Note: the PDK is modified. The flow below ran on ASAP7 with modified .lib files, in which the cells' delays, pin capacitances and power were randomly rescaled. The results are therefore not those of the original ASAP7. The other PDK files (.lef, .gds, wire RC) are unchanged.

**config.mk**
```make
export PLATFORM = asap7
export DESIGN_NAME = text_scroll_arbiter
export DESIGN_NICKNAME = d
export VERILOG_FILES = /design/src/rtl/text_scroll_arbiter.sv
export SDC_FILE = /design/constraint.sdc
export NUM_CORES = 1
export LEC_CHECK = 0
export BC_NLDM_LIB_FILES = /design/modified/asap7sc7p5t_AO_RVT_FF_nldm_211120.lib /design/modified/asap7sc7p5t_INVBUF_RVT_FF_nldm_220122.lib /design/modified/asap7sc7p5t_OA_RVT_FF_nldm_211120.lib /design/modified/asap7sc7p5t_SIMPLE_RVT_FF_nldm_211120.lib /design/modified/asap7sc7p5t_SEQ_RVT_FF_nldm_220123.lib
export CAP_MARGIN = 20
export CORE_MARGIN = 1.2
export CORE_UTILIZATION = 63
export CORNER = BC
export CTS_CLUSTER_SIZE = 16
export DETAILED_ROUTE_END_ITERATION = 10
export DONT_BUFFER_PORTS = 1
export PLACE_DENSITY = 0.89
export SLEW_MARGIN = 20
export SYNTH_ARGS = -nofsm -noshare
export SYNTH_HDL_FRONTEND = slang
export SYNTH_SLANG_ARGS = --single-unit
```
**constraint.sdc**
```tcl
# times in ps, capacitances in fF
create_clock -name clk -period 180 [get_ports clk]
set_clock_uncertainty 5 [all_clocks]
set_input_delay 0 -clock clk [delete_from_list [all_inputs] [get_ports clk]]
set_output_delay 0 -clock clk [all_outputs]
set_load 2 [all_outputs]
```
**src/rtl/text_scroll_arbiter.sv**
```systemverilog
`default_nettype none
// +----------------------------------------------------------------------------+
// | Module  : text_scroll_arbiter                                              |
// | Brief   : Fixed-priority owner of the shared text scroller (call/UI/status)|
// |           with dwell and start-timeout. Optional call-alert preemption     |
// |           when TEXT_SCROLL_ARBITER_PREEMPT_EN is defined.                  |
// | Revision: 1.0 - initial release                                            |
// +----------------------------------------------------------------------------+
module text_scroll_arbiter #(
  parameter int ADDR_W        = 11,
  parameter int MIN_DWELL     = 16,
  parameter int START_TIMEOUT = 255
) (
  input  logic              clk,
  input  logic              reset_n,
  input  logic [2:0]        req,
  input  logic [ADDR_W-1:0] req_addr0,
  input  logic [ADDR_W-1:0] req_addr1,
  input  logic [ADDR_W-1:0] req_addr2,
  input  logic [ADDR_W-1:0] req_len0,
  input  logic [ADDR_W-1:0] req_len1,
  input  logic [ADDR_W-1:0] req_len2,
  output logic [2:0]        accept,
  output logic [2:0]        done,
  output logic              err,
  output logic              scroll_start,
  output logic [ADDR_W-1:0] scroll_addr,
  output logic [ADDR_W-1:0] scroll_len,
  input  logic              scroll_busy,
  input  logic              scroll_done,
  output logic              active,
  output logic [1:0]        active_id,
  output logic              scroll_abort
);

  localparam int                c_dw_w        = $clog2(MIN_DWELL + 1);
  localparam logic [c_dw_w-1:0] c_min_dwell   = c_dw_w'(MIN_DWELL);
  localparam logic [8:0]        c_timeout     = 9'(START_TIMEOUT);
  localparam logic [1:0]        c_idle_id     = 2'd3;

  typedef enum logic [2:0] {
    S_IDLE      = 3'd0,
    S_START     = 3'd1,
    S_WAIT_BUSY = 3'd2,
    S_SHOW      = 3'd3,
    S_FINISH    = 3'd4
  } state_t;

  state_t              r_state;
  state_t              w_state_nxt;
  logic [ADDR_W-1:0]   r_addr;
  logic [ADDR_W-1:0]   r_len;
  logic [1:0]          r_id;
  logic [7:0]          r_to;
  logic [c_dw_w-1:0]   r_dw;
  logic                r_done_flag;
  logic                r_err;

  logic                w_gnt_vld;
  logic [1:0]          w_gnt_id;
  logic [ADDR_W-1:0]   w_gnt_addr;
  logic [ADDR_W-1:0]   w_gnt_len;
  logic                w_load;
  logic                w_dwell_met;
  logic                w_finish_ok;
  logic                w_to_expire;
  logic                w_preempt;
  logic [2:0]          w_accept;
  logic [2:0]          w_done;
  logic                w_err;
  logic                w_start;

  function automatic logic [2:0] f_onehot(input logic [1:0] id);
    return 3'b001 << id;
  endfunction

  // Reset gates the grant so no accept escapes while the block is held in reset.
  always_comb begin
    w_gnt_vld  = reset_n & (req != 3'b000);
    w_gnt_id   = 2'd2;
    w_gnt_addr = req_addr2;
    w_gnt_len  = req_len2;
    if (req[0]) begin
      w_gnt_id   = 2'd0;
      w_gnt_addr = req_addr0;
      w_gnt_len  = req_len0;
    end else if (req[1]) begin
      w_gnt_id   = 2'd1;
      w_gnt_addr = req_addr1;
      w_gnt_len  = req_len1;
    end
  end

  assign w_dwell_met = (r_dw >= c_min_dwell);
  assign w_finish_ok = (r_done_flag | scroll_done) & w_dwell_met;
  assign w_to_expire = ({1'b0, r_to} + 9'd1) == c_timeout;

`ifdef TEXT_SCROLL_ARBITER_PREEMPT_EN
  // A finished message is closed normally rather than aborted.
  assign w_preempt = reset_n & (r_state == S_SHOW) & w_dwell_met & (r_id != 2'd0)
                   & req[0] & ~w_finish_ok;
`else
  assign w_preempt = 1'b0;
`endif

  always_comb begin
    w_state_nxt = r_state;
    w_load      = 1'b0;
    w_accept    = 3'b000;
    w_done      = 3'b000;
    w_err       = 1'b0;
    w_start     = 1'b0;
    case (r_state)
      S_IDLE: begin
        if (w_gnt_vld) begin
          w_load      = 1'b1;
          w_accept    = f_onehot(w_gnt_id);
          w_state_nxt = (w_gnt_len == '0) ? S_FINISH : S_START;
        end
      end
      S_START: begin
        w_start     = 1'b1;
        w_state_nxt = S_WAIT_BUSY;
      end
      S_WAIT_BUSY: begin
        if (scroll_busy || scroll_done) begin
          w_state_nxt = S_SHOW;
        end else if (w_to_expire) begin
          w_state_nxt = S_FINISH;
        end
      end
      S_SHOW: begin
        if (w_finish_ok) begin
          w_state_nxt = S_FINISH;
        end else if (w_preempt) begin
          w_load      = 1'b1;
          w_accept    = f_onehot(w_gnt_id);
          w_done      = f_onehot(r_id);
          w_state_nxt = (w_gnt_len == '0) ? S_FINISH : S_START;
        end
      end
      S_FINISH: begin
        w_done      = f_onehot(r_id);
        w_err       = r_err;
        w_state_nxt = S_IDLE;
      end
      default: w_state_nxt = S_IDLE;
    endcase
  end

  always_ff @(posedge clk or negedge reset_n) begin
    if (!reset_n) begin
      r_state     <= S_IDLE;
      r_addr      <= '0;
      r_len       <= '0;
      r_id        <= c_idle_id;
      r_to        <= '0;
      r_dw        <= '0;
      r_done_flag <= 1'b0;
      r_err       <= 1'b0;
    end else begin
      r_state <= w_state_nxt;
      case (r_state)
        S_START: begin
          r_to <= '0;
          r_dw <= '0;
          if (scroll_done) r_done_flag <= 1'b1;
        end
        S_WAIT_BUSY: begin
          r_to <= r_to + 8'd1;
          if (scroll_done) r_done_flag <= 1'b1;
          if (w_to_expire && !scroll_busy && !scroll_done) r_err <= 1'b1;
        end
        S_SHOW: begin
          if (!w_dwell_met) r_dw <= r_dw + 1'b1;
          if (scroll_done) r_done_flag <= 1'b1;
        end
        S_FINISH: begin
          r_id        <= c_idle_id;
          r_done_flag <= 1'b0;
          r_err       <= 1'b0;
        end
        default: ;
      endcase
      // A new grant overrides any bookkeeping of the message it replaces.
      if (w_load) begin
        r_addr      <= w_gnt_addr;
        r_len       <= w_gnt_len;
        r_id        <= w_gnt_id;
        r_done_flag <= 1'b0;
        r_err       <= 1'b0;
      end
    end
  end

  assign accept       = w_accept;
  assign done         = w_done;
  assign err          = w_err;
  assign scroll_start = w_start;
  assign scroll_addr  = r_addr;
  assign scroll_len   = r_len;
  assign scroll_abort = w_preempt;
  assign active       = (r_state != S_IDLE);
  assign active_id    = r_id;

endmodule
`default_nettype wire

```
**asap7_excerpts/config.mk**
```make
# From asap7/config.mk (excerpt)
# A value set with ?= is a default, which the design's own settings replace.
export DONT_USE_CELLS          = *x1p*_ASAP7* *xp*_ASAP7*
export DONT_USE_CELLS          += SDF* ICG*
export IO_PLACER_H             ?= M4
export IO_PLACER_V             ?= M5
export MIN_ROUTING_LAYER       ?= M2
export MIN_CLK_ROUTING_LAYER   ?= M4
export MAX_ROUTING_LAYER       ?= M7
```
**asap7_excerpts/tech.lef**
```lef
# From asap7/lef/asap7_tech_1x_201209.lef (excerpt)
LAYER M2
  TYPE ROUTING ;
  DIRECTION HORIZONTAL ;
  WIDTH 0.018 ;
  PITCH 0.045 0.036 ;
END M2
LAYER M3
  TYPE ROUTING ;
  DIRECTION VERTICAL ;
  PITCH 0.036 ;
  WIDTH 0.018 ;
END M3
LAYER M4
  TYPE ROUTING ;
  DIRECTION HORIZONTAL ;
  PITCH 0.048 ;
  WIDTH 0.024 ;
END M4
LAYER M5
  TYPE ROUTING ;
  DIRECTION VERTICAL ;
  PITCH 0.048 ;
  WIDTH 0.024 ;
END M5
LAYER M6
  TYPE ROUTING ;
  DIRECTION HORIZONTAL ;
  PITCH 0.064 ;
  WIDTH 0.032 ;
END M6
LAYER M7
  TYPE ROUTING ;
  DIRECTION VERTICAL ;
  PITCH 0.064 ;
  WIDTH 0.032 ;
  TYPE ROUTING ;
  DIRECTION VERTICAL ;
END M7
# From asap7/lef/asap7sc7p5t_28_R_1x_220121a.lef (excerpt)
SITE asap7sc7p5t
  CLASS CORE ;
  SIZE 0.054 BY 0.270 ;
END asap7sc7p5t
```
**asap7_excerpts/setRC.tcl**
```tcl
# From asap7/setRC.tcl (excerpt)
# Resistance in kohm and capacitance in fF, per um of wire. Final timing uses extracted values instead.
set_layer_rc -layer M2 -resistance 4.62311E-02 -capacitance 1.84542E-01
set_layer_rc -layer M3 -resistance 3.63251E-02 -capacitance 1.53955E-01
set_layer_rc -layer M4 -resistance 2.03083E-02 -capacitance 1.89434E-01
set_layer_rc -layer M5 -resistance 1.93005E-02 -capacitance 1.71593E-01
set_layer_rc -layer M6 -resistance 1.18619E-02 -capacitance 1.76146E-01
set_layer_rc -layer M7 -resistance 1.25311E-02 -capacitance 1.47030E-01
set_wire_rc -signal -resistance 3.23151E-02 -capacitance 1.73323E-01
set_wire_rc -clock -resistance 5.13971E-02 -capacitance 1.44549E-01
```
**asap7_excerpts/modified/cells.lib**
```liberty
/* Modified .lib (not the original ASAP7 values) */
/* An excerpt, not the whole library; the values are the modified ones that the flow read. It holds,
   for a selection of cell families, the type with the most total area after synthesis of run 1. It
   also covers part of the worst setup path after synthesis of run 1. Some of that path's arcs have
   their delay table, with only the index points near the path's slews and loads. Of an arc's
   conditions, only those that set its delay on the path are kept. Further tables are examples, with
   their first few index points only. All files have the units and conditions of the first.
   Everything else is left out. */
/* /design/modified/asap7sc7p5t_AO_RVT_FF_nldm_211120.lib (modified) */
library (asap7sc7p5t_AO_RVT_FF_nldm_211120) {
  delay_model : table_lookup;
  capacitive_load_unit (1,ff);
  leakage_power_unit : "1pW";
  time_unit : "1ps";
  voltage_unit : "1V";
  input_threshold_pct_fall : 50;
  input_threshold_pct_rise : 50;
  nom_voltage : 0.77;
  output_threshold_pct_fall : 50;
  output_threshold_pct_rise : 50;
  slew_lower_threshold_pct_fall : 10;
  slew_lower_threshold_pct_rise : 10;
  slew_upper_threshold_pct_fall : 90;
  slew_upper_threshold_pct_rise : 90;
  lu_table_template (delay_template_7x7_x1) {
    variable_1 : input_net_transition;
    variable_2 : total_output_net_capacitance;
  }
  power_lut_template (power_template_7x7_x1) {
    variable_1 : input_transition_time;
    variable_2 : total_output_net_capacitance;
  }
  cell (AO21x1_ASAP7_75t_R) {
    area : 0.08748;
    leakage_power () {
      value : 147.627;
    }
    pin (Y) {
      direction : output;
      function : "(A1 * A2) + (B)";
      max_capacitance : 46.08;
      timing () {
        related_pin : "A2";
        timing_sense : positive_unate;
        timing_type : combinational;
        cell_rise (delay_template_7x7_x1) {
          index_1 ("5, 10");
          index_2 ("0.72, 1.44, 2.88");
          values ( \
            "10.2841, 12.1685, 15.5441", \
            "11.4316, 13.3134, 16.6924" \
          );
        }
      }
      internal_power () {
        related_pin : "B";
        when : "(!A1 * !A2)";
        rise_power (power_template_7x7_x1) {
          index_1 ("5, 10, 20");
          index_2 ("0.72, 1.44");
          values ( \
            "0.133282, 0.139553", \
            "0.126883, 0.132042", \
            "0.123136, 0.127813" \
          );
        }
      }
    }
    pin (A1) {
      direction : input;
      capacitance : 0.595208;
    }
    pin (A2) {
      direction : input;
      capacitance : 0.608806;
    }
    pin (B) {
      direction : input;
      capacitance : 0.609084;
    }
  }
  cell (AOI221x1_ASAP7_75t_R) {
    area : 0.20412;
    pin (Y) {
      direction : output;
      function : "(!A1 * !B1 * !C) + (!A1 * !B2 * !C) + (!A2 * !B1 * !C) + (!A2 * !B2 * !C)";
      max_capacitance : 46.08;
      timing () {
        related_pin : "B2";
        timing_sense : negative_unate;
        timing_type : combinational;
        when : "(A1 * !A2 * B1 * !C)";
        cell_rise (delay_template_7x7_x1) {
          index_1 ("5, 10");
          index_2 ("1.44, 2.88");
          values ( \
            "10.5181, 15.054", \
            "11.5589, 16.0832" \
          );
        }
      }
    }
    pin (A1) {
      direction : input;
      capacitance : 0.936636;
    }
    pin (A2) {
      direction : input;
      capacitance : 0.892521;
    }
    pin (B1) {
      direction : input;
      capacitance : 0.938936;
    }
    pin (B2) {
      direction : input;
      capacitance : 0.89971;
    }
    pin (C) {
      direction : input;
      capacitance : 0.915207;
    }
  }
}
/* /design/modified/asap7sc7p5t_INVBUF_RVT_FF_nldm_220122.lib (modified) */
library (asap7sc7p5t_INVBUF_RVT_FF_nldm_211120) {
  lu_table_template (delay_template_7x7_x1) {
    variable_1 : input_net_transition;
    variable_2 : total_output_net_capacitance;
  }
  cell (BUFx2_ASAP7_75t_R) {
    area : 0.0729;
    leakage_power () {
      value : 96.5462;
    }
    pin (Y) {
      direction : output;
      function : "A";
      max_capacitance : 92.16;
      timing () {
        related_pin : "A";
        timing_sense : positive_unate;
        timing_type : combinational;
        cell_rise (delay_template_7x7_x1) {
          index_1 ("5, 10");
          index_2 ("1.44, 2.88");
          values ( \
            "9.36809, 11.0564", \
            "10.4938, 12.1778" \
          );
        }
      }
    }
    pin (A) {
      direction : input;
      capacitance : 0.571272;
    }
  }
  cell (INVx1_ASAP7_75t_R) {
    area : 0.04374;
    leakage_power () {
      value : 53.1644;
    }
    pin (Y) {
      direction : output;
      function : "!A";
      max_capacitance : 46.08;
      timing () {
        related_pin : "A";
        timing_sense : negative_unate;
        timing_type : combinational;
        cell_rise (delay_template_7x7_x1) {
          index_1 ("5, 10, 20");
          index_2 ("0.72, 1.44, 2.88");
          values ( \
            "3.34624, 4.6186, 7.11009", \
            "4.2985, 5.70207, 8.18233", \
            "5.64612, 7.51049, 10.4483" \
          );
        }
      }
    }
    pin (A) {
      direction : input;
      capacitance : 0.629019;
    }
  }
}
/* /design/modified/asap7sc7p5t_OA_RVT_FF_nldm_211120.lib (modified) */
library (asap7sc7p5t_OA_RVT_FF_nldm_211120) {
  lu_table_template (delay_template_7x7_x1) {
    variable_1 : input_net_transition;
    variable_2 : total_output_net_capacitance;
  }
  cell (OA211x2_ASAP7_75t_R) {
    area : 0.11664;
    leakage_power () {
      value : 198.865;
    }
    pin (Y) {
      direction : output;
      function : "(A1 * B * C) + (A2 * B * C)";
      max_capacitance : 92.16;
      timing () {
        related_pin : "A1";
        timing_sense : positive_unate;
        timing_type : combinational;
        cell_rise (delay_template_7x7_x1) {
          index_1 ("5, 10");
          index_2 ("1.44, 2.88, 5.76");
          values ( \
            "11.6154, 13.3461, 16.2046", \
            "12.4672, 14.1405, 17.0127" \
          );
        }
      }
    }
    pin (A1) {
      direction : input;
      capacitance : 0.562813;
    }
    pin (A2) {
      direction : input;
      capacitance : 0.593236;
    }
    pin (B) {
      direction : input;
      capacitance : 0.454498;
    }
    pin (C) {
      direction : input;
      capacitance : 0.465151;
    }
  }
}
/* /design/modified/asap7sc7p5t_SIMPLE_RVT_FF_nldm_211120.lib (modified) */
library (asap7sc7p5t_SIMPLE_RVT_FF_nldm_250407) {
  lu_table_template (delay_template_7x7) {
    variable_1 : input_net_transition;
    variable_2 : total_output_net_capacitance;
  }
  power_lut_template (power_template_7x7) {
    variable_1 : input_transition_time;
    variable_2 : total_output_net_capacitance;
  }
  cell (AND2x2_ASAP7_75t_R) {
    area : 0.08748;
    cell_leakage_power : 83.1644;
    leakage_power () {
      value : 83.1644;
    }
    pin (Y) {
      direction : output;
      function : "(A * B)";
      max_capacitance : 92.16;
      internal_power () {
        related_pin : "B";
        rise_power (power_template_7x7) {
          index_1 ("5, 10, 20");
          index_2 ("1.44, 2.88");
          values ( \
            "0.421556, 0.435633", \
            "0.415182, 0.427487", \
            "0.40716, 0.414771" \
          );
        }
      }
    }
    pin (A) {
      direction : input;
      capacitance : 0.644701;
    }
    pin (B) {
      direction : input;
      capacitance : 0.657793;
    }
  }
  cell (AND4x1_ASAP7_75t_R) {
    area : 0.10206;
    pin (Y) {
      direction : output;
      function : "(A * B * C * D)";
      max_capacitance : 46.08;
      timing () {
        related_pin : "D";
        timing_sense : positive_unate;
        timing_type : combinational;
        cell_rise (delay_template_7x7) {
          index_1 ("20, 40");
          index_2 ("0.72, 1.44, 2.88");
          values ( \
            "15.0655, 16.9401, 20.0811", \
            "15.999, 17.92, 21.1127" \
          );
        }
      }
    }
    pin (A) {
      direction : input;
      capacitance : 0.749653;
    }
    pin (B) {
      direction : input;
      capacitance : 0.699799;
    }
    pin (C) {
      direction : input;
      capacitance : 0.697807;
    }
    pin (D) {
      direction : input;
      capacitance : 0.718264;
    }
  }
  cell (NAND2x1_ASAP7_75t_R) {
    area : 0.08748;
    cell_leakage_power : 122.678;
    leakage_power () {
      value : 122.678;
    }
    pin (Y) {
      direction : output;
      function : "(!A) + (!B)";
      max_capacitance : 46.08;
      timing () {
        related_pin : "A";
        timing_sense : negative_unate;
        timing_type : combinational;
        cell_rise (delay_template_7x7) {
          index_1 ("5, 10, 20");
          index_2 ("0.72, 1.44, 2.88");
          values ( \
            "4.73051, 5.95189, 8.32607", \
            "5.73033, 6.959, 9.34935", \
            "7.49952, 8.96145, 11.446" \
          );
        }
      }
    }
    pin (A) {
      direction : input;
      capacitance : 0.927923;
    }
    pin (B) {
      direction : input;
      capacitance : 0.929273;
    }
  }
  cell (NOR2x1_ASAP7_75t_R) {
    area : 0.08748;
    cell_leakage_power : 48.1665;
    leakage_power () {
      value : 48.1665;
    }
    pin (Y) {
      direction : output;
      function : "(!A * !B)";
      max_capacitance : 46.08;
      timing () {
        related_pin : "A";
        timing_sense : negative_unate;
        timing_type : combinational;
        cell_rise (delay_template_7x7) {
          index_1 ("5, 10, 20");
          index_2 ("0.72, 1.44, 2.88");
          values ( \
            "4.32459, 5.52863, 7.88357", \
            "5.10138, 6.34385, 8.71057", \
            "6.10214, 7.5835, 10.2133" \
          );
        }
      }
    }
    pin (A) {
      direction : input;
      capacitance : 1.1766;
    }
    pin (B) {
      direction : input;
      capacitance : 1.19253;
    }
  }
  cell (OR2x2_ASAP7_75t_R) {
    area : 0.08748;
    cell_leakage_power : 101.459;
    leakage_power () {
      value : 101.459;
    }
    pin (Y) {
      direction : output;
      function : "(A) + (B)";
      max_capacitance : 92.16;
    }
    pin (A) {
      direction : input;
      capacitance : 0.488001;
    }
    pin (B) {
      direction : input;
      capacitance : 0.486236;
    }
  }
  cell (OR3x2_ASAP7_75t_R) {
    area : 0.10206;
    pin (Y) {
      direction : output;
      function : "(A) + (B) + (C)";
      max_capacitance : 92.16;
      timing () {
        related_pin : "C";
        timing_sense : positive_unate;
        timing_type : combinational;
        cell_fall (delay_template_7x7) {
          index_1 ("5, 10, 20");
          index_2 ("1.44, 2.88");
          values ( \
            "18.8097, 21.061", \
            "19.4992, 21.7465", \
            "20.8077, 23.052" \
          );
        }
      }
    }
    pin (A) {
      direction : input;
      capacitance : 0.556385;
    }
    pin (B) {
      direction : input;
      capacitance : 0.521164;
    }
    pin (C) {
      direction : input;
      capacitance : 0.546897;
    }
  }
  cell (TIEHIx1_ASAP7_75t_R) {
    area : 0.04374;
    cell_leakage_power : 0.916737;
    leakage_power () {
      value : 0.916737;
    }
    pin (H) {
      direction : output;
      function : "1";
    }
  }
  cell (XNOR2x1_ASAP7_75t_R) {
    area : 0.17496;
    cell_leakage_power : 207.927;
    leakage_power () {
      value : 207.927;
    }
    pin (Y) {
      direction : output;
      function : "(A * B) + (!A * !B)";
      max_capacitance : 46.08;
      timing () {
        related_pin : "A";
        timing_sense : non_unate;
        timing_type : combinational;
        cell_rise (delay_template_7x7) {
          index_1 ("5, 10");
          index_2 ("0.72, 1.44, 2.88");
          values ( \
            "7.4134, 9.39428, 13.2008", \
            "8.98155, 10.9251, 14.7285" \
          );
        }
      }
    }
    pin (A) {
      direction : input;
      capacitance : 1.69803;
    }
    pin (B) {
      direction : input;
      capacitance : 1.71623;
    }
  }
}
/* /design/modified/asap7sc7p5t_SEQ_RVT_FF_nldm_220123.lib (modified) */
library (asap7sc7p5t_SEQ_RVT_FF_nldm_220123) {
  lu_table_template (delay_template_7x7) {
    variable_1 : input_net_transition;
    variable_2 : total_output_net_capacitance;
  }
  power_lut_template (passive_power_template_7x1) {
    variable_1 : input_transition_time;
  }
  cell (DFFASRHQNx1_ASAP7_75t_R) {
    area : 0.37908;
    leakage_power () {
      value : 207.831;
    }
    pin (QN) {
      direction : output;
      function : "IQN";
      max_capacitance : 46.08;
      timing () {
        related_pin : "CLK";
        timing_sense : non_unate;
        timing_type : rising_edge;
        cell_fall (delay_template_7x7) {
          index_1 ("5, 10");
          index_2 ("2.88, 5.76");
          values ( \
            "48.6269, 58.6455", \
            "50.2263, 60.2419" \
          );
        }
      }
    }
    pin (CLK) {
      direction : input;
      capacitance : 0.488057;
      internal_power () {
        when : "(!D * !RESETN * !SETN * !QN)";
        rise_power (passive_power_template_7x1) {
          index_1 ("5, 10, 20");
          values ( \
            "0.284325, 0.280211, 0.276226" \
          );
        }
      }
    }
    pin (D) {
      direction : input;
      capacitance : 0.604726;
    }
    pin (RESETN) {
      direction : input;
      capacitance : 0.778822;
    }
    pin (SETN) {
      direction : input;
      capacitance : 1.12953;
    }
    ff (IQN,IQNN) {
      clear : "!SETN";
      clocked_on : "CLK";
      next_state : "!D";
      preset : "!RESETN";
    }
  }
}
```
(results with the modified .lib)
==> Word level (Yosys, flattened, before mapping) <==
Index checks and enable logic that the tools add are counted.
{ "totals": {"wordCells": 77, "in_bits": 73, "out_inout_bits": 34, "regBits": 42} }
{ "classes": {"bitwise_logic": 3, "eq_ne": 11, "shifts": 2, "n_addsub": 3, "reduce_logical": 19, "magnitude_cmp": 1, "muxes": 30} }
{ "op_table": {"columns": ["operator", "n"], "rows": [
  ["$mux 11", 4],
  ["$mux 3", 8],
  ["$pmux 8 s2", 1],
  ["$pmux 3 s4", 1],
  ["$reduce_bool 3->1", 4],
  ["$logic_not 11->1", 1],
  ["$pmux 5 s2", 1],
  ["$add 8x1->9 const B", 1],
  ["$eq 9x8->1 const B", 1],
  ["$add 8x1->8 const B", 1],
  ["$mux 1", 8],
  ["$mux 2", 4],
  ["$eq 3x2->1 const B", 2],
  ["$ne 2x2->1 const B", 3],
  ["$ne 3x3->1 const B", 2],
  ["$reduce_and 2->1", 3],
  ["$reduce_bool 2->1", 3],
  ["$shl 1x2->3 const A", 2],
  ["$add 5x1->5 const B", 1],
  ["$ge 5x5->1 const B", 1],
  ["$mux 5", 1],
  ["$pmux 1 s2", 2],
  ["$eq 3x1->1 const B", 1],
  ["$eq 3x3->1 const B", 1],
  ["other kinds (9)", 12]
]} }

==> Logic depth before layout (Yosys ltp) <==
Gate-level depths: netlist of run 1.
{ "depth": {"ltp_word": 7, "depth_mapped": 7, "mapped_depth_nobuf": 6} }

==> Least setup slack after synthesis of run 1 <==
Ideal clock, no wire load.
{ "synth_timing": {"path_type": "flip-flop to flip-flop", "startpoint": "register r_to[1]", "endpoint": "register r_state[2]", "required_time_ps": 159.8, "setup_ps": 15.2, "arrival_time_ps": 132.0, "path_stages_with_launch": 6, "period_less_slack_ps": 152.2, "setup_slack_ps": 27.8, "n_path_buf": 0, "cell_sequence": "DFFASRHQNx1 OR4x1 OR3x2 AOI221x1 AND4x1 AO21x1"} }
{ "synth_via": {"elab_chain_cells": 4} }
{ "synth_rtl": {"columns": ["item", "line_no", "text"], "rows": [
  ["from (decl)", "54", "logic [7:0] r_to;"],
  ["from (signal assigned)", "170", "r_to <= r_to + 8'd1;"],
  ["$add 8x1->9", "96", "assign w_to_expire = ({1'b0, r_to} + 9'd1) == c_timeout;"],
  ["$eq 9x8->1", "96", null],
  ["$ne 3x3->1 (no source line)", null, null],
  ["$reduce_and 3->1 (no source line)", null, null],
  ["to (signal assigned)", "162", "r_state <= w_state_nxt;"],
  ["to (decl)", "49", "state_t r_state;"]
]} }
No other way between the ends.
A chain may end at the register's enable or synchronous reset.

==> Worst setup path after layout of run 1 <==
{ "layout_timing": {"startpoint": "register r_state[1]", "endpoint": "register r_len[8], in the netlist scroll_len[8]"} }
{ "layout_via": {"elab_chain_cells": 2} }
{ "layout_rtl": {"columns": ["item", "line_no", "text"], "rows": [
  ["$logic_not 3->1", "113", "case (r_state)"],
  ["$mux 1", null, null],
  ["to (signal assigned)", "188", "r_len <= w_gnt_len;"],
  ["to (decl)", "52", "logic [ADDR_W-1:0] r_len;"]
]} }
No other way between the ends.

==> Cells and area after synthesis of run 1, for the excerpt's cell types <==
{ "synth_cells_by_type": {"columns": ["lib_cell", "n", "total_area_um2"], "rows": [
  ["DFFASRHQNx1", 42, 15.921],
  ["AO21x1", 50, 4.374],
  ["AND2x2", 38, 3.324],
  ["INVx1", 46, 2.012],
  ["OR2x2", 19, 1.662],
  ["BUFx2", 13, 0.948],
  ["OA211x2", 8, 0.933],
  ["NAND2x1", 6, 0.525],
  ["NOR2x1", 6, 0.525],
  ["AND4x1", 5, 0.510],
  ["AOI221x1", 1, 0.204],
  ["OR3x2", 2, 0.204],
  ["XNOR2x1", 1, 0.175],
  ["TIEHIx1", 1, 0.044],
  ["types not in the excerpt (24)", 91, 10.906],
  ["all cells", 329, 42.267]
]} }

==> Slew, load and delay along the worst setup path after synthesis of run 1 <==
Ideal clock, no wire load.
{ "synth_path_start": {"path_type": "flip-flop to flip-flop", "launch_clk_at_ps": 0.0} }
{ "synth_path_arcs": {"columns": ["lib_cell", "pins", "edge_in_out", "in_slew_ps", "output_load_fF", "cell_delay_ps", "t_out_ps"], "rows": [
  ["DFFASRHQNx1", "CLK -> QN", "rise -> fall", 0.0, 4.08, 51.2, 51.2],
  ["OR4x1", "A -> Y", "fall -> fall", 33.8, 0.55, 21.6, 72.8],
  ["OR3x2", "C -> Y", "fall -> fall", 7.2, 1.45, 19.1, 92.0],
  ["AOI221x1", "B2 -> Y", "fall -> rise", 7.8, 2.60, 14.8, 106.7],
  ["AND4x1", "D -> Y", "rise -> rise", 24.8, 0.61, 15.0, 121.7],
  ["AO21x1", "A2 -> Y", "rise -> rise", 6.4, 0.60, 10.3, 132.0]
]} }
{ "synth_path_end": {"arrival_time_ps": 132.0, "required_time_ps": 159.8, "setup_slack_ps": 27.8} }

(results with the modified .lib)
==> run metrics, run 1 <==
status=finished, violations left; failing checks=hold timing, setup timing; Initial Utilization=66.6%; count of cell types in the netlist=38; Core ar.=~63 um^2; CTS Sinks=42; pwr dens=31,300 nW/um^2; Slew Viols, Final=0; Synth area leader=DFFASRHQNx1; # diodes=0; antenna viol nets, final=0; Mapped Area=about 42 um^2; largest net degree at the start of global routing=41; vias=between 4k and 5k; Syn Area/Cell=roughly 0.13 um^2; Post-Syn Instances=between 300 and 400; Num CTS Buffers=5; top_reg_cell synth=DFFASRHQNx1; Crit Path Max Fanout=17; Tot GR Track Use=a little over an eighth; clock latency on the worst-skew pair=31 ps; Util after Layout=between 80% and 90%; DRC viols=0; Power, Total=1.78 mW; Critical Path Start Type=register; post-DR vias/cell=slightly below 8; fillers=between 150 and 200; Slew @ Worst Pin=97.8 ps; # setup viols final=7; Final Critical Period=around 180 ps; H-tree levels=2; Post-Route Setup TNS=-10.7 ps; CP required=roughly 190 ps; Yosys Warn Count=1; Final period util=102%; hold slack=-1.27 ps; Yosys top cell area share=between 30 and 40%; post-DP HPWL=roughly 700 um; final hold violation count=1; clk slew on worst S/H paths=28 ps; Slew HR=a little over two thirds; HP Class=in2reg; Crit. End Element=register; number of max-cap violations=0; most frequent cells in the layout=148 x BUFx2, 50 x AO21x1, 46 x INVx1; dpl ws=approximately 23 ps; share of layout cells above drive strength 1=approximately half; synthesized flop and latch total=42; IO Pins=roughly 110; area grow syn2layout=34.2%; drt first pass iters=6; ys async rst share=100%; Initial DRC Count=roughly 190; most common cell after layout, fill and taps aside=BUFx2; worst ir drop on vdd=between 8 and 9 mV; largest cells by area after synthesis=DFFASRHQNx1 38%, AO21x1 10%, AND2x2 7.9%; CTS tree=done; vias in the first global route=~3.6k; die area=112 um^2; number of port buffers=0; first-pass GRT wire length=1870 um; GPL Wtd Cong=roughly 0.54; crit path DAT=~200 ps; Die W=10.6 um; post-synthesis sequential area ratio=37.7%; fmax=around 5500 MHz; WL per Instance=~2.7 um; final WL=roughly 1600 um; FP Rows=29; fin nets=586; worst setup margin=-2.86 ps; grt total ovfl=0; Root Driver=BUFx2; critical path type=reg2reg; Lkg Pwr=about 38 nW; Clock Tree Buf Depth=2; die height=approximately 11 um
## per-stage QoR
stage / instances / cell area (um^2)
floorplan: 370 / 44.1
global placement: 419 / 45.2
detailed placement: 419 / 45.2
CTS: 528 / 53.3
global route: 572 / 56.7
finish: 572 / 56.7
## registers in the layout, indices dropped and copies added (netlist names)
register,count
r_err,1
active_id,2
r_dw,5
r_state,3
scroll_len,11
scroll_addr,11
r_done_flag,1
r_to,8
## logic make-up (layout without fill, tap and decap cells)
logic type | after synthesis | in the layout | share of synthesized area, %
AO/OA/AOI/OAI | 104 | 104 | 28.6
XOR/XNOR | 2 | 2 | 0.793
buffers and inverters | 65 | 209 | 8.18
flip-flops | 42 | 42 | 37.7
other | 2 | 43 | 0.207
AND/OR/NAND/NOR | 114 | 114 | 24.6
## repair_timing
| action | 4_1_cts | 5_1_grt |
|---|---|---|
| gates resized for setup | 0 | 1 |
| hold buffers | 101 | 41 |
| hold endpoints to repair | 71 | 10 |
| setup endpoints to repair | 0 | 12 |
| setup buffers | 0 | 3 |
## critical path: stages (launching register included)
cell	delay (ps)
DFFASRHQNx1	62
AND3x2	23
AND3x4	18
BUFx6f	13
AND3x1	13
BUFx2	9
AO21x1	9
BUFx2	10
## per-layer routing
layer	share of wire [%]	track usage, %	wire length [um]
M7	0	0	0
M6	0	0	0
M5	7.7	4.41	121
M4	19	4.55	298
M3	49	28.0	764
M2	24	26.3	383
## cells in the mapped netlist, drive strengths merged, types with 2 or more instances
library cell,count
AND2,38
AND3,23
AND4,5
AO21,50
AO211,8
AO22,3
AO221,4
AO32,3
AOI21,8
AOI22,5
BUF,18
DFFASRHQN,42
INV,47
NAND2,6
NAND3,2
NOR2,6
OA21,8
OA211,8
OAI21,3
OR2,20
OR3,11
XNOR2,2
## cell type report
| class | instances | area [um^2] | share of cell area (%) |
|---|---|---|---|
| Multi-Input combinational cell | 220 | 22.9 | 40.4 |
| Sequential cell | 42 | 15.9 | 28.1 |
| Timing Repair Buffer | 154 | 11.5 | 20.2 |
| Inverter | 47 | 2.07 | 3.65 |
| Tie cell | 43 | 1.88 | 3.32 |
| Tap cell | 58 | 1.69 | 2.98 |
| Clock buffer | 7 | 0.671 | 1.18 |
| Clock inverter | 1 | 0.102 | 0.180 |
## power breakdown
| part | leakage [nW] | internal [mW] | switching [mW] |
|---|---|---|---|
| Clock | 0.676 | 0.0588 | 0.128 |
| Combinational | 31.8 | 0.462 | 0.605 |
| Sequential | 5.07 | 0.426 | 0.0971 |
## worst paths after layout
check	start	endpoint	slack, ps	depth (start not counted)
min in group asynchronous	reset_n	active_id[1]	11	7
max in group asynchronous	reset_n	r_dw[1]	108	7
setup / recovery	r_state[1]	scroll_len[8]	-3	7
hold / removal	req_len2[5]	scroll_len[5]	-1	5
setup reg to reg	r_state[1]	scroll_len[8]	-3	7
hold reg to reg	r_to[3]	r_to[3]	41	1
Power figures use the tool's default switching activity.
==> run 2: changes to the inputs <==
--- a/config.mk
+++ b/config.mk
@@ -8,13 +8,14 @@
 export BC_NLDM_LIB_FILES = /design/modified/asap7sc7p5t_AO_RVT_FF_nldm_211120.lib /design/modified/asap7sc7p5t_INVBUF_RVT_FF_nldm_220122.lib /design/modified/asap7sc7p5t_OA_RVT_FF_nldm_211120.lib /design/modified/asap7sc7p5t_SIMPLE_RVT_FF_nldm_211120.lib /design/modified/asap7sc7p5t_SEQ_RVT_FF_nldm_220123.lib
 export CAP_MARGIN = 20
 export CORE_MARGIN = 1.2
-export CORE_UTILIZATION = 63
+export CORE_UTILIZATION = 60
 export CORNER = BC
+export CTS_BUF_LIST = BUFx8_ASAP7_75t_R BUFx16f_ASAP7_75t_R
 export CTS_CLUSTER_SIZE = 16
 export DETAILED_ROUTE_END_ITERATION = 10
 export DONT_BUFFER_PORTS = 1
-export PLACE_DENSITY = 0.89
-export SLEW_MARGIN = 20
+export PLACE_DENSITY = 0.86
+export SLEW_MARGIN = 30
 export SYNTH_ARGS = -nofsm -noshare
 export SYNTH_HDL_FRONTEND = slang
 export SYNTH_SLANG_ARGS = --single-unit
(results with the modified .lib)
==> run 2 against run 1 <==
  * The flow now finishes without violations
  * Clock power grew 14%
  * Highest routed layer unchanged
  * Worst setup slack gained 3.7 ps
  * Non-clock buffer count down 29
  * Via count is 15% lower
  * Combinational power fell by 7%
  * Die area up 3.9%
  * Clock-buffer cell count is 1 lower
  * Critical path depth unchanged
  * Final cell count shrank 5.1%
==> run metrics, run 2 (same netlist as run 1, synthesis figures left out) <==
fillers=265 (+37%); # diodes=0 (unchanged); switching power=0.742 mW (-11%); DRC viols=0 (unchanged); dpl ws=24.0 ps (+0.537 ps); Lkg Pwr=36.3 nW (-3.3%); most frequent cells in the layout=116 x BUFx2, 50 x AO21x1, 46 x INVx1; Tot GR Track Use=11.8% (-1.2 points); number of max-cap violations=0 (unchanged); CTS tree=done; post-DR vias/cell=6.97 (-10%); register area=15.9 um^2 (unchanged); number of port buffers=0 (unchanged); largest net degree at the start of global routing=41 (unchanged); post-DP HPWL=723 um (+1.7%); die area=116 um^2 (+3.9%); Root Driver=BUFx8; Core ar.=67.4 um^2 (+6.2%); drt first pass iters=4 (-2); FP Rows=30 (+3.4%); Crit Path Max Fanout=18 (+1); Final Critical Period=179 ps (-3.73 ps); Post-Route Setup TNS=0 ps (+10.7 ps); clk slew on worst S/H paths=9 ps (-19 ps); Clock Tree Buf Depth=2 (unchanged); Initial DRC Count=138 (-29%); worst setup margin=0.873 ps (+3.73 ps); most common cell after layout, fill and taps aside=BUFx2; crit path DAT=187 ps (-9 ps); H-tree levels=2 (unchanged); vias in the first global route=3,670 (+1.5%); # setup viols final=0 (-7); GPL Wtd Cong=0.531 (-1.3%); share of layout cells above drive strength 1=45.8% (-3.3 points); final WL=1150 um (-26%); Initial Utilization=62.7% (-3.9 points); Final period util=99.5% (-2.1 points); Critical Path Start Type=register; Crit. End Element=register; CP required=188 ps (-5 ps); clock latency on the worst-skew pair=27 ps (-5 ps); CTS Sinks=42 (unchanged); area grow syn2layout=29.5%; WL per Instance=2.13 um (-22%); sw frac=43.2% (-3.5 points); first-pass GRT wire length=1730 um (-7.4%); fin nets=557 (-4.9%); Multi-input gate area=22.8 um^2 (-0.45%); pwr dens=31,400 nW/um^2 (about the same); critical path type=reg2reg; final hold violation count=0 (-1); Seq pwr share=29.4% (about the same); Slew @ Worst Pin=97.4 ps (-0.451 ps); Int Power=0.974 mW (+2.9%); Num CTS Buffers=5 (unchanged); status=completed; Slew Viols, Final=0 (unchanged); fmax=5580 MHz (+2.1%); IO Pins=107 (unchanged); combinational share of power=58.1% (-2.0 points); HP Class=in2reg; Slew HR=69.6% (+0.14 points); vias=3,782 (-15%); grt total ovfl=0 (unchanged); antenna viol nets, final=0 (unchanged); die height=10.8 um (+1.9%); Die W=10.8 um (+1.9%); Clk pwr share=12.4% (+1.9 points); worst ir drop on vdd=8.15 mV (-3.8%)
[run 2: power by group through the flow]
| stage | logic, mW | clock network [mW] | registers [mW] |
|---|---|---|---|
| global route | 1.04 | 0.220 | 0.512 |
| finish | 0.998 | 0.213 | 0.505 |
| global placement | 0.776 | 0 | 0.504 |
| detailed placement | 0.789 | 0 | 0.506 |
| CTS | 0.938 | 0.211 | 0.502 |
| floorplan | 0.728 | 0 | 0.498 |
[run 2: path summary, 6_finish.rpt]
check	start	endpoint	slack, ps	cells after the start
min in group asynchronous	reset_n	active_id[0]	3	6
setup reg to reg	r_state[0]	scroll_len[5]	0.9	7
setup / recovery	r_state[0]	scroll_len[5]	0.9	7
hold / removal	req_len2[3]	scroll_len[3]	0.5	5
max in group asynchronous	reset_n	r_dw[2]	119	6
hold reg to reg	r_dw[0]	r_dw[0]	40	1
[run 2: per-layer routing]
metal / global-route usage [%] / share of wire [%] / routed length (um) / up-vias
M2: 21.3 / 27 / 313 / 1975
M5: 3.71 / 6.9 / 80 / 0
M3: 27.3 / 52 / 605 / 355
M7: 0 / 0 / 0 / -
M1: - / - / - / 1384
M6: 0 / 0 / 0 / 0
M4: 4.85 / 13 / 155 / 68
[run 2: repair_timing]
action                                  4_1_cts  5_1_grt
hold buffers                                102       14
resized for setup                             0        0
endpoints found under the hold margin        71        5
endpoints found under the setup margin        0        1
setup buffers                                 0        2
[run 2: through the flow]
step                instance area [um^2]  power [mW]  hold slack [ps]  utilization, %  std cells
floorplan                           44.1        1.23            -31.8               -        370
global placement                    45.0        1.28            -20.9            66.9        419
detailed placement                  45.0        1.29            -21.2            66.9        419
CTS                                 53.5        1.65            -20.8            79.5        527
global route                        54.7        1.77            0.498            81.2        543
finish                              54.7        1.72            0.521            81.2        543
[run 2: worst max-delay path, stage by stage (launching register included)]
cell         delay, ps
DFFASRHQNx1         54
AND3x2              20
AND3x2              21
BUFx3               19
AND3x1              15
BUFx2                9
AO21x1               8
BUFx2                9
[run 2: final cells by class]
cell class	instances	area share, %
Clock buffer	6	1.92
Multi-Input combinational cell	220	41.7
Inverter	47	3.78
Tap cell	60	3.20
Timing Repair Buffer	125	16.9
Sequential cell	42	29.1
Tie cell	43	3.44
==> run 3: changes to the inputs <==
--- a/config.mk
+++ b/config.mk
@@ -6,7 +6,7 @@
 export NUM_CORES = 1
 export LEC_CHECK = 0
 export BC_NLDM_LIB_FILES = /design/modified/asap7sc7p5t_AO_RVT_FF_nldm_211120.lib /design/modified/asap7sc7p5t_INVBUF_RVT_FF_nldm_220122.lib /design/modified/asap7sc7p5t_OA_RVT_FF_nldm_211120.lib /design/modified/asap7sc7p5t_SIMPLE_RVT_FF_nldm_211120.lib /design/modified/asap7sc7p5t_SEQ_RVT_FF_nldm_220123.lib
-export CAP_MARGIN = 20
+export CORE_ASPECT_RATIO = 1.4
 export CORE_MARGIN = 1.2
 export CORE_UTILIZATION = 60
 export CORNER = BC
(results with the modified .lib)
==> run 3 against run 2 <==
  * The run now ends with hold timing unresolved
  * Worst setup slack gained 1.6 ps
  * Largest power group unchanged
  * First-iteration DRC count down 25%
  * Critical path depth rose by 1
  * Cell area up 1.7%
  * Register-to-register slack better by 2 ps
  * Flip-flop and latch count unchanged
  * Routed wire length up 14%
  * Die area up 0.48%
  * Hold slack worse by 1.9 ps
  * Utilization up 0.30 points
  * Clock power up 5%
==> run metrics, run 3 (same netlist as run 1, synthesis figures left out) <==
status=finished, violations left; failing checks=hold timing; # diodes=0 (unchanged); Root Driver=BUFx8; Slowest-stage cell, CP=DFFASRHQNx1; Lkg Pwr=36.7 nW (+1.2%); most frequent cells in the layout=119 x BUFx2, 50 x AO21x1, 46 x INVx1; Seq pwr share=28.9% (-0.5 points); final hold violation count=1 (+1); sw frac=44.4% (+1.2 points); Util after Layout=81.5% (+0.30 points); Clock Tree Buf Depth=2 (unchanged); Area after DPL=45.5 um^2 (+0.97%); # setup viols final=0 (unchanged); fin nets=562 (+0.90%); Tot GR Track Use=12.2% (+0.36 points); post-route cell area=55.6 um^2 (+1.7%); vias=3,963 (+4.8%); switching power=0.783 mW (+5.5%); Num CTS Buffers=5 (unchanged); die height=12.3 um (+14%); DRC viols=0 (unchanged); share of layout cells above drive strength 1=46.5% (+0.77 points); number of max-cap violations=0 (unchanged); largest net degree at the start of global routing=41 (unchanged); combinational share of power=58.5% (+0.4 points); worst setup margin=2.43 ps (+1.55 ps); Slew @ Worst Pin=92.1 ps (-5.34 ps); Clk pwr share=12.6% (+0.2 points); clock latency on the worst-skew pair=27 ps (about the same); pwr dens=31,700 nW/um^2 (+1.0%); Initial Utilization=61.9% (-0.80 points); CTS Sinks=42 (unchanged); worst-path cell chain=AND3x2 > AND3x4 > AND3x1 > AO21x1 > AO221x1 > BUFx2 > BUFx2 > BUFx2; Critical Path Start Type=register; first-pass GRT wire length=1810 um (+4.5%); Final period util=98.7% (-0.86 points); H-tree levels=2 (unchanged); post-DP HPWL=715 um (-1.1%); Die W=9.49 um (-12%); critical path type=reg2reg; clk slew on worst S/H paths=10 ps (about the same); WP buf/inv=3 (unchanged); die area=117 um^2 (+0.48%); Final Non-Filler Cells=562 (+3.5%); most common cell after layout, fill and taps aside=BUFx2; antenna viol nets, final=0 (unchanged); grt total ovfl=0 (unchanged); drt first pass iters=4 (unchanged); cell count after placement=432 (+3.1%); area grow syn2layout=31.6%; Crit Path Max Fanout=19 (+1); Int Power=0.979 mW (+0.57%); WL per Instance=2.34 um (+10%); critical path's top delay family=flip-flops; Initial DRC Count=103 (-25%); worst ir drop on vdd=7.34 mV (-9.9%); Crit. End Element=register; FP Rows=36 (+20%); cell mode on critical path=BUFx2; fmax=5630 MHz (+0.88%); CTS tree=done; number of port buffers=0 (unchanged); fillers=228 (-14%); Final Critical Period=178 ps (-1.55 ps); CP peak stage delay=54 ps (about the same); GPL Wtd Cong=0.529 (-0.36%); Slew Viols, Final=0 (unchanged); final WL=1320 um (+14%); Post-Route Setup TNS=0 ps (unchanged); RSZ-0062 raised after global routing=no; Slew HR=71.2% (+1.7 points); hold slack=-1.35 ps (-1.87 ps); post-DR vias/cell=7.05 (+1.2%); HP Class=in2reg; crit path DAT=185 ps (about the same); Core ar.=68.2 um^2 (+1.3%); dpl ws=20.1 ps (-3.92 ps); CP required=188 ps (about the same); IO Pins=107 (unchanged); vias in the first global route=3,627 (-1.2%)
[run 3: metrics by stage]
stage	hold WS [ps]	power (mW)
2_1_floorplan	-31.8	1.23
3_3_place_gp	-21.2	1.28
3_5_place_dp	-21.4	1.30
4_1_cts	-21.7	1.66
5_1_grt	-0.499	1.81
6_report	-1.35	1.76
[run 3: timing repair]
item,4_1_cts,5_1_grt
endpoints found under the hold margin,71,6
resized for setup,0,1
setup buffers,0,3
hold buffers,102,17
setup endpoints to repair,0,5
[run 3: power groups by stage]
stage / Sequential, mW / Combinational [mW] / Clock, mW
6_report: 0.509 / 1.03 / 0.223
5_1_grt: 0.514 / 1.06 / 0.234
4_1_cts: 0.506 / 0.939 / 0.220
3_5_place_dp: 0.510 / 0.787 / 0
3_3_place_gp: 0.507 / 0.775 / 0
2_1_floorplan: 0.498 / 0.728 / 0
[run 3: area by class of cell]
cell class              instances  area, um^2  area share, %
clock inverters                 3       0.248          0.445
inverters                      47        2.07           3.72
repair buffers                130        9.64           17.3
tie cells                      43        1.88           3.38
clock buffers                   5       0.875           1.57
multi-input cells             220        22.9           41.2
flip-flops and latches         42        15.9           28.6
well taps                      72        2.10           3.77
[run 3: worst paths after layout]
check / depth (start not counted) / slack (ps) / endpoint / from
max in group asynchronous: 6 / 122 / r_state[0] / reset_n
setup / recovery: 8 / 2 / scroll_addr[5] / r_state[0]
setup reg to reg: 8 / 2 / scroll_addr[5] / r_state[0]
hold / removal: 5 / -1 / scroll_len[3] / req_len2[3]
hold reg to reg: 1 / 41 / r_dw[0] / r_dw[0]
min in group asynchronous: 6 / 5 / active_id[1] / reset_n
[run 3: worst min-delay path: stages]
cell	delay, ps
AO21x1	11
AOI21x1	6
BUFx2	11
AOI21x1	5
BUFx2	9
[run 3: metal layers]
| layer | part of all wire (%) | global-route usage (%) | routed length, um |
|---|---|---|---|
| M4 | 15 | 4.97 | 194 |
| M2 | 25 | 21.6 | 333 |
| M5 | 6.8 | 4.61 | 89 |
| M3 | 53 | 27.9 | 698 |
| M6 | 0 | 0 | 0 |
| M7 | 0 | 0 | 0 |
